===== src/rtl/regfile_arbiter_if.sv =====
// Request/grant and register-file bus between the two requesters, the arbiter and the register file.
// The slave modport is the arbiter; the master modport is the requesters plus the register file's read data.
interface regfile_arbiter_if #(
    parameter int ADDR_W = 4,
    parameter int DATA_W = 8
);
    logic              req0;
    logic              we0;
    logic [ADDR_W-1:0] addr0;
    logic [DATA_W-1:0] wdata0;
    logic              gnt0;
    logic [DATA_W-1:0] rdata0;

    logic              req1;
    logic              we1;
    logic [ADDR_W-1:0] addr1;
    logic [DATA_W-1:0] wdata1;
    logic              gnt1;
    logic [DATA_W-1:0] rdata1;

    logic              we_reg;
    logic [ADDR_W-1:0] addr_reg;
    logic [DATA_W-1:0] data_reg;
    logic [DATA_W-1:0] out_reg;
    logic              busy;

    modport master (
        output req0, we0, addr0, wdata0,
        output req1, we1, addr1, wdata1,
        output out_reg,
        input  gnt0, rdata0, gnt1, rdata1,
        input  we_reg, addr_reg, data_reg, busy
    );

    modport slave (
        input  req0, we0, addr0, wdata0,
        input  req1, we1, addr1, wdata1,
        input  out_reg,
        output gnt0, rdata0, gnt1, rdata1,
        output we_reg, addr_reg, data_reg, busy
    );
endinterface


===== src/rtl/regfile_arbiter.sv =====
// Two-requester arbiter/sequencer for a single-port register file: IDLE -> ACC -> RESP.
// Define RF_ARB_ZERO_PROTECT_EN to suppress the write strobe for writes to the top address.
module regfile_arbiter #(
    parameter int ADDR_W     = 4,
    parameter int DATA_W     = 8,
    parameter int FIXED_PRIO = 0
) (
    input logic              clk,
    input logic              rst,
    regfile_arbiter_if.slave bus
);

    typedef enum logic [1:0] {IDLE, ACC, RESP} state_t;

    state_t            state;
    logic              rr_ptr;
    logic              win;
    logic              pick;
    logic              sel_we;
    logic [ADDR_W-1:0] sel_addr;
    logic [DATA_W-1:0] sel_wdata;
    logic              wr_en;

    // NOTE: every combinational output gets a default first, so no path leaves it unassigned and no latch is inferred.
    always_comb begin
        pick = 1'b0;
        if (bus.req0 && bus.req1)
            pick = (FIXED_PRIO != 0) ? 1'b0 : rr_ptr;
        else if (bus.req1)
            pick = 1'b1;

        sel_we    = pick ? bus.we1    : bus.we0;
        sel_addr  = pick ? bus.addr1  : bus.addr0;
        sel_wdata = pick ? bus.wdata1 : bus.wdata0;
    end

`ifdef RF_ARB_ZERO_PROTECT_EN
    assign wr_en = sel_we && (sel_addr != {ADDR_W{1'b1}});
`else
    assign wr_en = sel_we;
`endif

    // NOTE: sequential state uses non-blocking assignments so every register samples pre-edge values.
    always_ff @(posedge clk or posedge rst) begin
        if (rst) begin
            state        <= IDLE;
            rr_ptr       <= 1'b0;
            win          <= 1'b0;
            bus.we_reg   <= 1'b0;
            bus.addr_reg <= '0;
            bus.data_reg <= '0;
            bus.gnt0     <= 1'b0;
            bus.gnt1     <= 1'b0;
            bus.rdata0   <= '0;
            bus.rdata1   <= '0;
            bus.busy     <= 1'b0;
        end else begin
            unique case (state)
                IDLE: begin
                    if (bus.req0 || bus.req1) begin
                        state        <= ACC;
                        win          <= pick;
                        rr_ptr       <= ~pick;
                        bus.we_reg   <= wr_en;
                        bus.addr_reg <= sel_addr;
                        bus.data_reg <= sel_wdata;
                        bus.busy     <= 1'b1;
                    end
                end
                ACC: begin
                    // The register file writes on this same edge, so out_reg still holds the pre-write value.
                    state      <= RESP;
                    bus.we_reg <= 1'b0;
                    if (win) begin
                        bus.rdata1 <= bus.out_reg;
                        bus.gnt1   <= 1'b1;
                    end else begin
                        bus.rdata0 <= bus.out_reg;
                        bus.gnt0   <= 1'b1;
                    end
                end
                RESP: begin
                    state    <= IDLE;
                    bus.gnt0 <= 1'b0;
                    bus.gnt1 <= 1'b0;
                    bus.busy <= 1'b0;
                end
                default: state <= IDLE;
            endcase
        end
    end

endmodule


===== src/flat_wrapper.sv =====
// flat-port wrapper written by rule: the top's interface ports become plain ports
module regfile_arbiter_flat 
#(
    parameter int ADDR_W     = 4,
    parameter int DATA_W     = 8,
    parameter int FIXED_PRIO = 0
)
  (clk, rst, bus_req0, bus_we0, bus_addr0, bus_wdata0, bus_req1, bus_we1, bus_addr1, bus_wdata1, bus_out_reg, bus_gnt0, bus_rdata0, bus_gnt1, bus_rdata1, bus_we_reg, bus_addr_reg, bus_data_reg, bus_busy);
  regfile_arbiter_if #(.ADDR_W(ADDR_W), .DATA_W(DATA_W)) bus_i ();
  input logic clk;
  input logic rst;
  input wire logic [$bits(bus_i.req0)-1:0] bus_req0;
  input wire logic [$bits(bus_i.we0)-1:0] bus_we0;
  input wire logic [$bits(bus_i.addr0)-1:0] bus_addr0;
  input wire logic [$bits(bus_i.wdata0)-1:0] bus_wdata0;
  input wire logic [$bits(bus_i.req1)-1:0] bus_req1;
  input wire logic [$bits(bus_i.we1)-1:0] bus_we1;
  input wire logic [$bits(bus_i.addr1)-1:0] bus_addr1;
  input wire logic [$bits(bus_i.wdata1)-1:0] bus_wdata1;
  input wire logic [$bits(bus_i.out_reg)-1:0] bus_out_reg;
  output wire logic [$bits(bus_i.gnt0)-1:0] bus_gnt0;
  output wire logic [$bits(bus_i.rdata0)-1:0] bus_rdata0;
  output wire logic [$bits(bus_i.gnt1)-1:0] bus_gnt1;
  output wire logic [$bits(bus_i.rdata1)-1:0] bus_rdata1;
  output wire logic [$bits(bus_i.we_reg)-1:0] bus_we_reg;
  output wire logic [$bits(bus_i.addr_reg)-1:0] bus_addr_reg;
  output wire logic [$bits(bus_i.data_reg)-1:0] bus_data_reg;
  output wire logic [$bits(bus_i.busy)-1:0] bus_busy;
  assign bus_i.req0 = bus_req0;
  assign bus_i.we0 = bus_we0;
  assign bus_i.addr0 = bus_addr0;
  assign bus_i.wdata0 = bus_wdata0;
  assign bus_i.req1 = bus_req1;
  assign bus_i.we1 = bus_we1;
  assign bus_i.addr1 = bus_addr1;
  assign bus_i.wdata1 = bus_wdata1;
  assign bus_i.out_reg = bus_out_reg;
  assign bus_gnt0 = bus_i.gnt0;
  assign bus_rdata0 = bus_i.rdata0;
  assign bus_gnt1 = bus_i.gnt1;
  assign bus_rdata1 = bus_i.rdata1;
  assign bus_we_reg = bus_i.we_reg;
  assign bus_addr_reg = bus_i.addr_reg;
  assign bus_data_reg = bus_i.data_reg;
  assign bus_busy = bus_i.busy;
  regfile_arbiter #(.ADDR_W(ADDR_W), .DATA_W(DATA_W), .FIXED_PRIO(FIXED_PRIO)) u_core (.clk(clk), .rst(rst), .bus(bus_i));
endmodule

===== config.mk =====
export PLATFORM = ihp-sg13g2
export DESIGN_NAME = regfile_arbiter_flat
export DESIGN_NICKNAME = d
export VERILOG_FILES = /design/src/rtl/regfile_arbiter_if.sv /design/src/rtl/regfile_arbiter.sv /design/src/flat_wrapper.sv
export SDC_FILE = /design/constraint.sdc
export NUM_CORES = 1
export LEC_CHECK = 0
export BUFFER_PORTS_ARGS = -buffer_cell sg13g2_buf_2
export CORE_MARGIN = 20
export CORE_UTILIZATION = 30
export CTS_BUF_LIST = sg13g2_buf_2
export CTS_CLUSTER_SIZE = 6
export DETAILED_ROUTE_END_ITERATION = 8
export GPL_TIMING_DRIVEN = 0
export SYNTH_ARGS = -nofsm -noshare
export SYNTH_HDL_FRONTEND = slang
export SYNTH_SLANG_ARGS = --single-unit
export TNS_END_PERCENT = 10

===== constraint.sdc =====
create_clock -name clk -period 1.6 [get_ports clk]
set_clock_uncertainty 0.05 [all_clocks]
set_input_delay 0.16 -clock clk [delete_from_list [all_inputs] [get_ports clk]]
set_output_delay 0.16 -clock clk [all_outputs]
set_load 0.01 [all_outputs]

==> run summary, run 1 <==
sequential share of the synthesized area: 58.9%
num ports: 70
Yosys cell types: 22
final period utilization: 85.2%
Yosys Warn Count: 1
Tmin final: 1360 ps
total number of vias: 1448
startpoint types: flop
# Taps: 0
Final Hold Fails: 0
max-cap violations: 0
die area: 19600 sq um
CP Class: flop to flop
crit end category: flop
routed wire length: 7430 microns
Post-Syn Instances: 148
core footprint: 9390 sq um
initial DRC count: 88
Die Y: 140 microns
first-pass GRT wire length: 10900 microns
hold buffers post-CTS: 0
clock sink count: 36
synth top area cells: dfrbpq_1 (59%), mux2_1 (9.7%), nand4_1 (8.7%), o21ai_1 (5.8%), nand3_1 (4.8%)
Max Freq: 0.733 GHz
P_leak: 368 nW
Mean Syn Cell Area: 20.2 sq um
Top FF cell, synth: dfrbpq_1
Post-Syn Area: 2990 sq um
Resize count post-CTS: 0
Post-Route Setup TNS: 0 ps
Ant. Diodes: 0
Design Area, Final: 3810 sq um
endpoints failing setup: 0
critical-path maximum fanout: 8
postcts setup bufs: 0
crit path DAT: 1440 ps
Rel. slew slack: 89.7%
synthesized net count: 186
Post-DP HPWL: 5850 microns
largest net degree at the start of global routing: 9
TritonRoute pass-1 iters: 4
Hold Path Class: input pin to flop
cts bufs inserted: 9
Final Slew Violations: 0
Starting Density: 31.9%
max-fanout violation count: 0
top-count cell post-synth: dfrbpq_1
overall global routing resource usage: 5.23%
Worst-Margin Slew: 257 ps
run status: finished, final reports clean
FP Rows: 25
CTS clk-pin slew, worst paths: 60 ps
die extent in x: 140 microns
clock root buffer: buf_2
RSZ-0062 raised after global routing: no
initial antenna violation count: 0
vias in the first global route: 1586
post-placement cell area: 3700 sq um
DRT antenna net count: 0
Via density: 5.98
Final #Nets: 278
area leader, netlist: dfrbpq_1
Layout area overhead: 27.2%
Worst VDD drop: 8280 uV
H-Tree Depth: 3
worst-skew pair later-pin latency: 250 ps
worst path required time: 1680 ps
Placer Congestion: 0.533
Max Root-Sink Buffers: 2
Synth top area share: 58.9%
DRC violations left: 0
P per Cell Area: 929 nW/um^2
CTS tree: built
grt ovf: 0
PortBufs: 67
Seq cells post-synth: 36
share of cells above drive strength 1: 38.0%
post-DR wirelength/cell: 30.7 microns
Synth top cells by count: dfrbpq_1 (36), nand4_1 (24), o21ai_1 (19), mux2_1 (16), nand3_1 (16)
==> stage by stage <==
step / hold WS, ps / setup slack, ps / total power, W / util [%] / std cells
6_report: 57.2 / 236 / 0.00354 / 40.5 / 242
3_5_place_dp: 238 / 259 / 0.00326 / 39.4 / 229
5_1_grt: 23.4 / 135 / 0.00372 / 40.5 / 242
2_1_floorplan: 235 / 557 / 0.00270 / - / 148
4_1_cts: 43.4 / 235 / 0.00358 / 40.5 / 242
3_3_place_gp: 233 / 228 / 0.00320 / 38.4 / 215
==> cells in the final DEF (no fill, tap or decap) <==
master,instances
nand3_1,16
nand2b_2,1
or2_2,1
buf_8,3
and4_2,1
nor2_2,3
o21ai_1,19
buf_2,80
nor2b_1,1
nand2_1,1
buf_1,18
nand2_2,1
nand4_1,24
a22oi_1,1
buf_4,1
or2_1,1
dfrbpq_1,36
nor2_1,4
inv_1,12
nand2b_1,1
mux2_1,16
inv_2,1
==> final timing paths <==
check                                 from                endpoint  slack (ps)  cells past startpoint
max reg2reg                u_core.state[1]  u_core.bus.addr_reg[0]         240                      7
max in group asynchronous              rst  u_core.bus.data_reg[5]         830                      4
max                        u_core.state[1]  u_core.bus.addr_reg[0]         240                      7
min in group asynchronous              rst  u_core.bus.data_reg[6]         100                      2
min reg2reg                u_core.bus.busy         u_core.bus.busy         250                      2
min                          bus_wdata1[3]  u_core.bus.data_reg[3]          60                      3
==> critical path: stages, from the launching register on <==
cell      delay (ps)
dfrbpq_1         210
buf_8             80
buf_1            140
nor2_2           230
buf_8            140
buf_1            170
nand4_1          170
nand3_1           70
==> report_power, final <==
part	switching, W	internal [W]	total (W)
logic	0.000602	0.000632	0.00123
registers	0.000164	0.00182	0.00199
clock network	0.000199	0.000118	0.000317
total	0.000964	0.00257	0.00354
==> routing by layer <==
layer   vias up  global-route usage (%)  wire (microns)
Metal2      675                    11.4            3630
Metal3       20                    9.70            3700
Metal4        0                       0             102
Metal1      753                       -               -
Metal5        -                       0               0
==> final cells by class <==
type                    count  area (sq um)
plain buffers              12           151
clock buffers               9          81.6
clock inverters             4          21.8
fillers                   593          5580
inverters                   9          50.8
multi-input cells          91          1030
flip-flops and latches     36          1760
repair buffers             81           709
==> logic make-up (layout without fill, tap and decap cells) <==
| kind of cell | after synthesis | after routing | share of synthesized area (%) |
|---|---|---|---|
| AOI/OAI and AO/OA | 20 | 20 | 6.12 |
| and+or+nand+nor | 55 | 55 | 18.5 |
| buffers and inverters | 21 | 115 | 6.73 |
| DFF | 36 | 36 | 58.9 |
| muxes | 16 | 16 | 9.70 |
No activity file was read; power rests on OpenSTA's default activity.
==> inputs of run 2 (changes only) <==
--- a/config.mk
+++ b/config.mk
@@ -5,13 +5,15 @@
 export SDC_FILE = /design/constraint.sdc
 export NUM_CORES = 1
 export LEC_CHECK = 0
+export ABC_AREA = 1
 export BUFFER_PORTS_ARGS = -buffer_cell sg13g2_buf_2
 export CORE_MARGIN = 20
-export CORE_UTILIZATION = 30
+export CORE_UTILIZATION = 52
 export CTS_BUF_LIST = sg13g2_buf_2
 export CTS_CLUSTER_SIZE = 6
 export DETAILED_ROUTE_END_ITERATION = 8
 export GPL_TIMING_DRIVEN = 0
+export PLACE_DENSITY = 0.85
 export SYNTH_ARGS = -nofsm -noshare
 export SYNTH_HDL_FRONTEND = slang
 export SYNTH_SLANG_ARGS = --single-unit
==> run 2 against run 1 <==
  * Largest power group unchanged
  * First-iteration DRC count fell by 33%
  * Count of clock-buffer cells in the layout is the same
  * Power shrank 3.5%
  * Sequential power barely moved
  * Wire length is 12% lower
  * Die area is 32% lower
  * Cell count increased by 7.9%
  * Area after synthesis decreased by 1.5%
  * Via count fell by 0.35%
  * Worst setup slack improved by 150 ps
  * Critical path depth grew 1
==> run summary, run 2 <==
hold_sp: bus_out_reg[3]
die area: 13300 sq um
RSZ-0062 raised after global routing: no
Yosys Warn Count: 1
postcts setup bufs: 0
Post-Route Setup TNS: 0 ps
endpoints failing setup: 0
Synth top area share: 59.8%
Fillers: 259
Tot Pwr: 0.00341 W
Post-DP HPWL: 5360 microns
CTS tree: built
Seq cells post-synth: 36
Worst VDD drop: 9140 uV
routed wire length: 6530 microns
Cells after DPL: 248
synthesized net count: 204
most common cell after layout, fill and taps aside: buf_2
P per Cell Area: 904 nW/um^2
P_leak: 124 nW
Tmin final: 1210 ps
synth top area cells: dfrbpq_1 (60%), nand3_1 (8.0%), o21ai_1 (6.2%), nand2_1 (5.7%), nand2_2 (4.4%)
max-fanout violation count: 0
Max Freq: 0.826 GHz
most frequent cells in the layout: buf_2 (80), dfrbpq_1 (36), nand3_1 (26)
post-placement cell area: 3670 sq um
share of cells above drive strength 1: 39.5%
max-cap violations: 0
wl on Metal2: 3980 microns
Placer Congestion: 0.552
r2r worst-path depth: 8
crit end category: flop
run status: finished, final reports clean
hold buffers post-CTS: 0
Reg-to-Reg End: u_core.bus.addr_reg[2]
Design Area, Final: 3770 sq um
post-DR wirelength/cell: 25.0 microns
Rel. slew slack: 90.0%
sequential share of the synthesized area: 59.8%
Seq pwr share: 58.0%
reg-to-reg slack, setup: 390 ps
switching pwr: 0.000964 W
CP Class: flop to flop
TritonRoute pass-1 iters: 4
Post-Syn Area: 2950 sq um
final period utilization: 75.7%
worst-skew pair later-pin latency: 240 ps
Resize count post-CTS: 0
top-count cell post-synth: dfrbpq_1
hold endpoint: u_core.bus.rdata1[3]
H-Tree Depth: 3
# Taps: 0
CTS clk-pin slew, worst paths: 60 ps
critical-path maximum fanout: 8
grt ovf: 0
core footprint: 5380 sq um
Yosys cell types: 17
WL Metal4: 173 microns
PortBufs: 69
num ports: 70
die extent in x: 115 microns
Final #Nets: 297
Top FF cell, synth: dfrbpq_1
Die Y: 115 microns
Final Hold Fails: 0
Ant. Diodes: 0
switching share of power: 28.3%
non-filler cells, final: 261
first-pass GRT wire length: 10000 microns
Via density: 5.53
Starting Density: 54.8%
largest net degree at the start of global routing: 9
Max Root-Sink Buffers: 2
area leader, netlist: dfrbpq_1
vias in the first global route: 1486
FP Rows: 19
cts bufs inserted: 9
startpoint types: flop
initial DRC count: 59
crit path DAT: 1280 ps
Clock Power Share: 9.0%
P_int: 0.00245 W
Post-Syn Instances: 166
Gate power share: 33.0%
clock sink count: 36
Layout area overhead: 27.9%
initial antenna violation count: 0
cell depth of the worst hold path: 3
Worst-Margin Slew: 251 ps
worst path required time: 1660 ps
Synth top cells by count: dfrbpq_1 (36), nand3_1 (26), nand2_1 (23), o21ai_1 (20), inv_1 (13)
total number of vias: 1443
fin util: 70.1%
Mean Syn Cell Area: 17.8 sq um
DRC violations left: 0
Final Slew Violations: 0
overall global routing resource usage: 6.87%
Routed Metal3 length: 2380 microns
Hold Path Class: input pin to flop
Critical R2R Launch: u_core.state[0]
DRT antenna net count: 0
clock root buffer: buf_2
run 2: cell count changes after synthesis, sizes merged, moves of 2 or more:
cell   change
mux2      -16
buf        -3
nand3     +10
nand4     -12
inv        +7
or2        -2
nand2     +33
run 2: area by class of cell:
type,instances,area (sq um),share of cell area (%)
Sequential cell,36,1760,46.8
Multi-Input combinational cell,105,951,25.2
Buffer,9,123,3.27
Inverter,16,111,2.93
Clock inverter,4,21.8,0.577
Timing Repair Buffer,82,720,19.1
Clock buffer,9,81.6,2.16
run 2: cells by family (layout without fill, tap and decap cells):
logic type / count (synthesis) / after routing / share of synthesized area (%)
DFF: 36 / 36 / 59.8
and+or+nand+nor: 84 / 84 / 25.8
buffers and inverters: 25 / 120 / 7.94
AOI/OAI and AO/OA: 21 / 21 / 6.46
run 2: worst max path at each step:
stage	cells after the start	from	end
global placement	2	rst	u_core.bus.data_reg[4]
floorplan	1	rst	u_core.bus.addr_reg[0]
finish	8	u_core.state[0]	u_core.bus.addr_reg[2]
CTS	8	u_core.state[0]	u_core.bus.addr_reg[0]
global route	8	u_core.state[0]	u_core.bus.data_reg[6]
detailed placement	8	bus_req1	u_core.bus.data_reg[6]
run 2: power groups by stage:
stage	registers, W	logic (W)	clock network (W)
4_1_cts	0.00198	0.00114	0.000311
5_1_grt	0.00200	0.00124	0.000348
3_5_place_dp	0.00199	0.00114	0
3_3_place_gp	0.00198	0.00108	0
6_report	0.00198	0.00113	0.000306
2_1_floorplan	0.00205	0.000550	0
run 2: critical path: stages (launching register included):
cell and delay (ps):
dfrbpq_1 250, inv_8 40, nand2_2 50, nor2_2 190, inv_4 80, buf_8 90, buf_1 190, nand2_2 60
nand3_1 90
run 2: metal layers:
| layer | up-vias | part of all wire [%] | GRT usage, % |
|---|---|---|---|
| Metal5 | - | 0 | 0 |
| Metal4 | 0 | 2.6 | 0 |
| Metal3 | 26 | 36 | 9.03 |
| Metal2 | 643 | 61 | 19.9 |
| Metal1 | 774 | - | - |
run 2: through the flow:
step | hold WS, ps | setup WS [ps]
floorplan | 233 | 557
global placement | 227 | 276
detailed placement | 230 | 408
CTS | 44.6 | 386
global route | 24.2 | 310
finish | 50.5 | 389
==> inputs of run 3 (changes only) <==
--- a/config.mk
+++ b/config.mk
@@ -8,12 +8,12 @@
 export ABC_AREA = 1
 export BUFFER_PORTS_ARGS = -buffer_cell sg13g2_buf_2
 export CORE_MARGIN = 20
-export CORE_UTILIZATION = 52
+export CORE_UTILIZATION = 46
 export CTS_BUF_LIST = sg13g2_buf_2
 export CTS_CLUSTER_SIZE = 6
 export DETAILED_ROUTE_END_ITERATION = 8
 export GPL_TIMING_DRIVEN = 0
-export PLACE_DENSITY = 0.85
+export PLACE_DENSITY = 0.8
 export SYNTH_ARGS = -nofsm -noshare
 export SYNTH_HDL_FRONTEND = slang
 export SYNTH_SLANG_ARGS = --single-unit
==> constraint.sdc (replaced) <==
create_clock -name clk -period 1.1 [get_ports clk]
set_clock_uncertainty 0.05 [all_clocks]
set_input_delay 0.11 -clock clk [delete_from_list [all_inputs] [get_ports clk]]
set_output_delay 0.11 -clock clk [all_outputs]
set_load 0.01 [all_outputs]
==> run 3 against run 2 <==
  * Via count is 4.0% higher
  * Critical path depth is 1 lower
  * Fmax is 16% higher
  * Largest power group unchanged
==> run summary, run 3 (synthesis results as in run 2) <==
Final Slew Violations: 0
max-fanout violation count: 0
Max Used Layer: Metal4
total number of vias: 1500
TritonRoute pass-1 iters: 4
core footprint: 6020 sq um
Worst VDD drop: 7880 uV
initial antenna violation count: 0
initial DRC count: 63
P_leak: 148 nW
Hold Path Class: input pin to flop
FP Rows: 20
Fillers: 301
Placer Congestion: 0.531
slowest CP cell: dfrbpq_2
Max Root-Sink Buffers: 2
# Taps: 0
num ports: 70
WL Metal4: 253 microns
final period utilization: 94.5%
critical-path maximum fanout: 8
worst path required time: 1150 ps
P per Cell Area: 1220 nW/um^2
worst-skew pair later-pin latency: 240 ps
Starting Density: 48.9%
r2r worst-path depth: 7
die area: 14400 sq um
H-Tree Depth: 3
crit path DAT: 1090 ps
worst-path cell chain: inv_8, nor2_2, nand2b_1, buf_4, buf_4, buf_2, o21ai_1
most frequent cells in the layout: buf_2 (86), dfrbpq_1 (35), nand3_1 (26)
worst hold slack: 10.9 ps
Max Freq: 0.962 GHz
first-pass GRT wire length: 10400 microns
share of cells above drive strength 1: 38.9%
vias in the first global route: 1543
Worst path max stage delay: 240 ps
Post-DP HPWL: 5280 microns
Die Y: 120 microns
Final #Nets: 319
Critical R2R Launch: u_core.state[0]
die extent in x: 120 microns
most common cell after layout, fill and taps aside: buf_2
CP endpoint: u_core.bus.rdata0[5]
Final Hold Fails: 0
CTS clk-pin slew, worst paths: 60 ps
Rel. slew slack: 91.1%
DRT antenna net count: 0
largest net degree at the start of global routing: 9
startpoint types: flop
Reg-to-Reg End: u_core.bus.rdata0[5]
Cells after DPL: 249
crit end category: flop
Most common cell on crit path: buf_4
CP Class: flop to flop
wl on Metal2: 4170 microns
routed wire length: 6920 microns
grt ovf: 0
Routed Metal3 length: 2500 microns
endpoints failing setup: 0
max-cap violations: 0
reg-to-reg slack, setup: 60 ps
post-DR wirelength/cell: 24.4 microns
Layout area overhead: 39.6%
non-filler cells, final: 283
clock sink count: 36
Worst Setup SP: u_core.state[0]
run status: finished, final reports clean
Via density: 5.30
CTS tree: built
DRC violations left: 0
clock root buffer: buf_2
cts bufs inserted: 9
PortBufs: 69
Ant. Diodes: 0
Tmin final: 1040 ps
overall global routing resource usage: 6.84%
Worst-Margin Slew: 222 ps
-- run 3: changes by cell type in the layout (fill, tap and decap cells not counted), sizes merged --
cell / delta
dlygate4sd3: +19
buf: +3
-- run 3: what timing repair did --
| action | 4_1_cts | 5_1_grt |
|---|---|---|
| setup buffers | 2 | 0 |
| endpoints found under the setup margin | 17 | 16 |
| hold buffers | 11 | 8 |
| pin swaps | 1 | 1 |
| resized for setup | 2 | 5 |
| endpoints found under the hold margin | 11 | 10 |
-- run 3: worst min-delay path by stage --
stage                              start                      to  slack, ps  cells past startpoint
CTS                        bus_wdata0[0]  u_core.bus.data_reg[0]        0.9                      3
global route               bus_wdata1[4]  u_core.bus.data_reg[4]          2                      3
finish                     bus_wdata0[7]  u_core.bus.data_reg[7]         10                      3
detailed placement  u_core.bus.rdata1[2]    u_core.bus.rdata1[2]        230                      2
floorplan                   bus_addr0[0]  u_core.bus.addr_reg[0]        180                      2
global placement    u_core.bus.rdata1[3]    u_core.bus.rdata1[3]        230                      2
-- run 3: routing by layer --
layer	global-route usage [%]	vias to the layer above
Metal1	-	814
Metal2	20.0	640
Metal3	8.82	46
Metal4	0	0
Metal5	0	-
-- run 3: area by class of cell --
class | count | area [sq um] | area share (%)
Buffer | 9 | 123 | 3.00
Clock buffer | 9 | 81.6 | 1.98
Clock inverter | 4 | 21.8 | 0.529
Timing Repair Buffer | 104 | 1060 | 25.8
Multi-Input combinational cell | 105 | 951 | 23.1
Sequential cell | 36 | 1770 | 42.9
Inverter | 16 | 111 | 2.69
-- run 3: metrics by stage --
step	TNS [ps]	util (%)	worst slack, ps	area [sq um]	total power [W]
2_1_floorplan	0	-	107	2950	0.00378
3_3_place_gp	-6590	59.3	-191	3570	0.00445
3_5_place_dp	-563	61.0	-81.1	3680	0.00454
4_1_cts	0	66.0	6.15	3980	0.00503
5_1_grt	-0.264	68.3	-0.264	4120	0.00532
6_report	0	68.3	60.5	4120	0.00504
-- run 3: worst max-delay path: cells and delay by family (launching register included) --
| family | cells | cell delay [ps] |
|---|---|---|
| AO/OA/AOI/OAI | 1 | 120 |
| AND/OR/NAND/NOR | 2 | 150 |
| buffers and inverters | 4 | 330 |
| flip-flops | 1 | 240 |
-- run 3: power by group --
| part | internal [W] | switching (W) |
|---|---|---|
| Clock | 0.000172 | 0.000286 |
| Sequential | 0.00264 | 0.000227 |
| Combinational | 0.000812 | 0.000899 |
| Total | 0.00363 | 0.00141 |
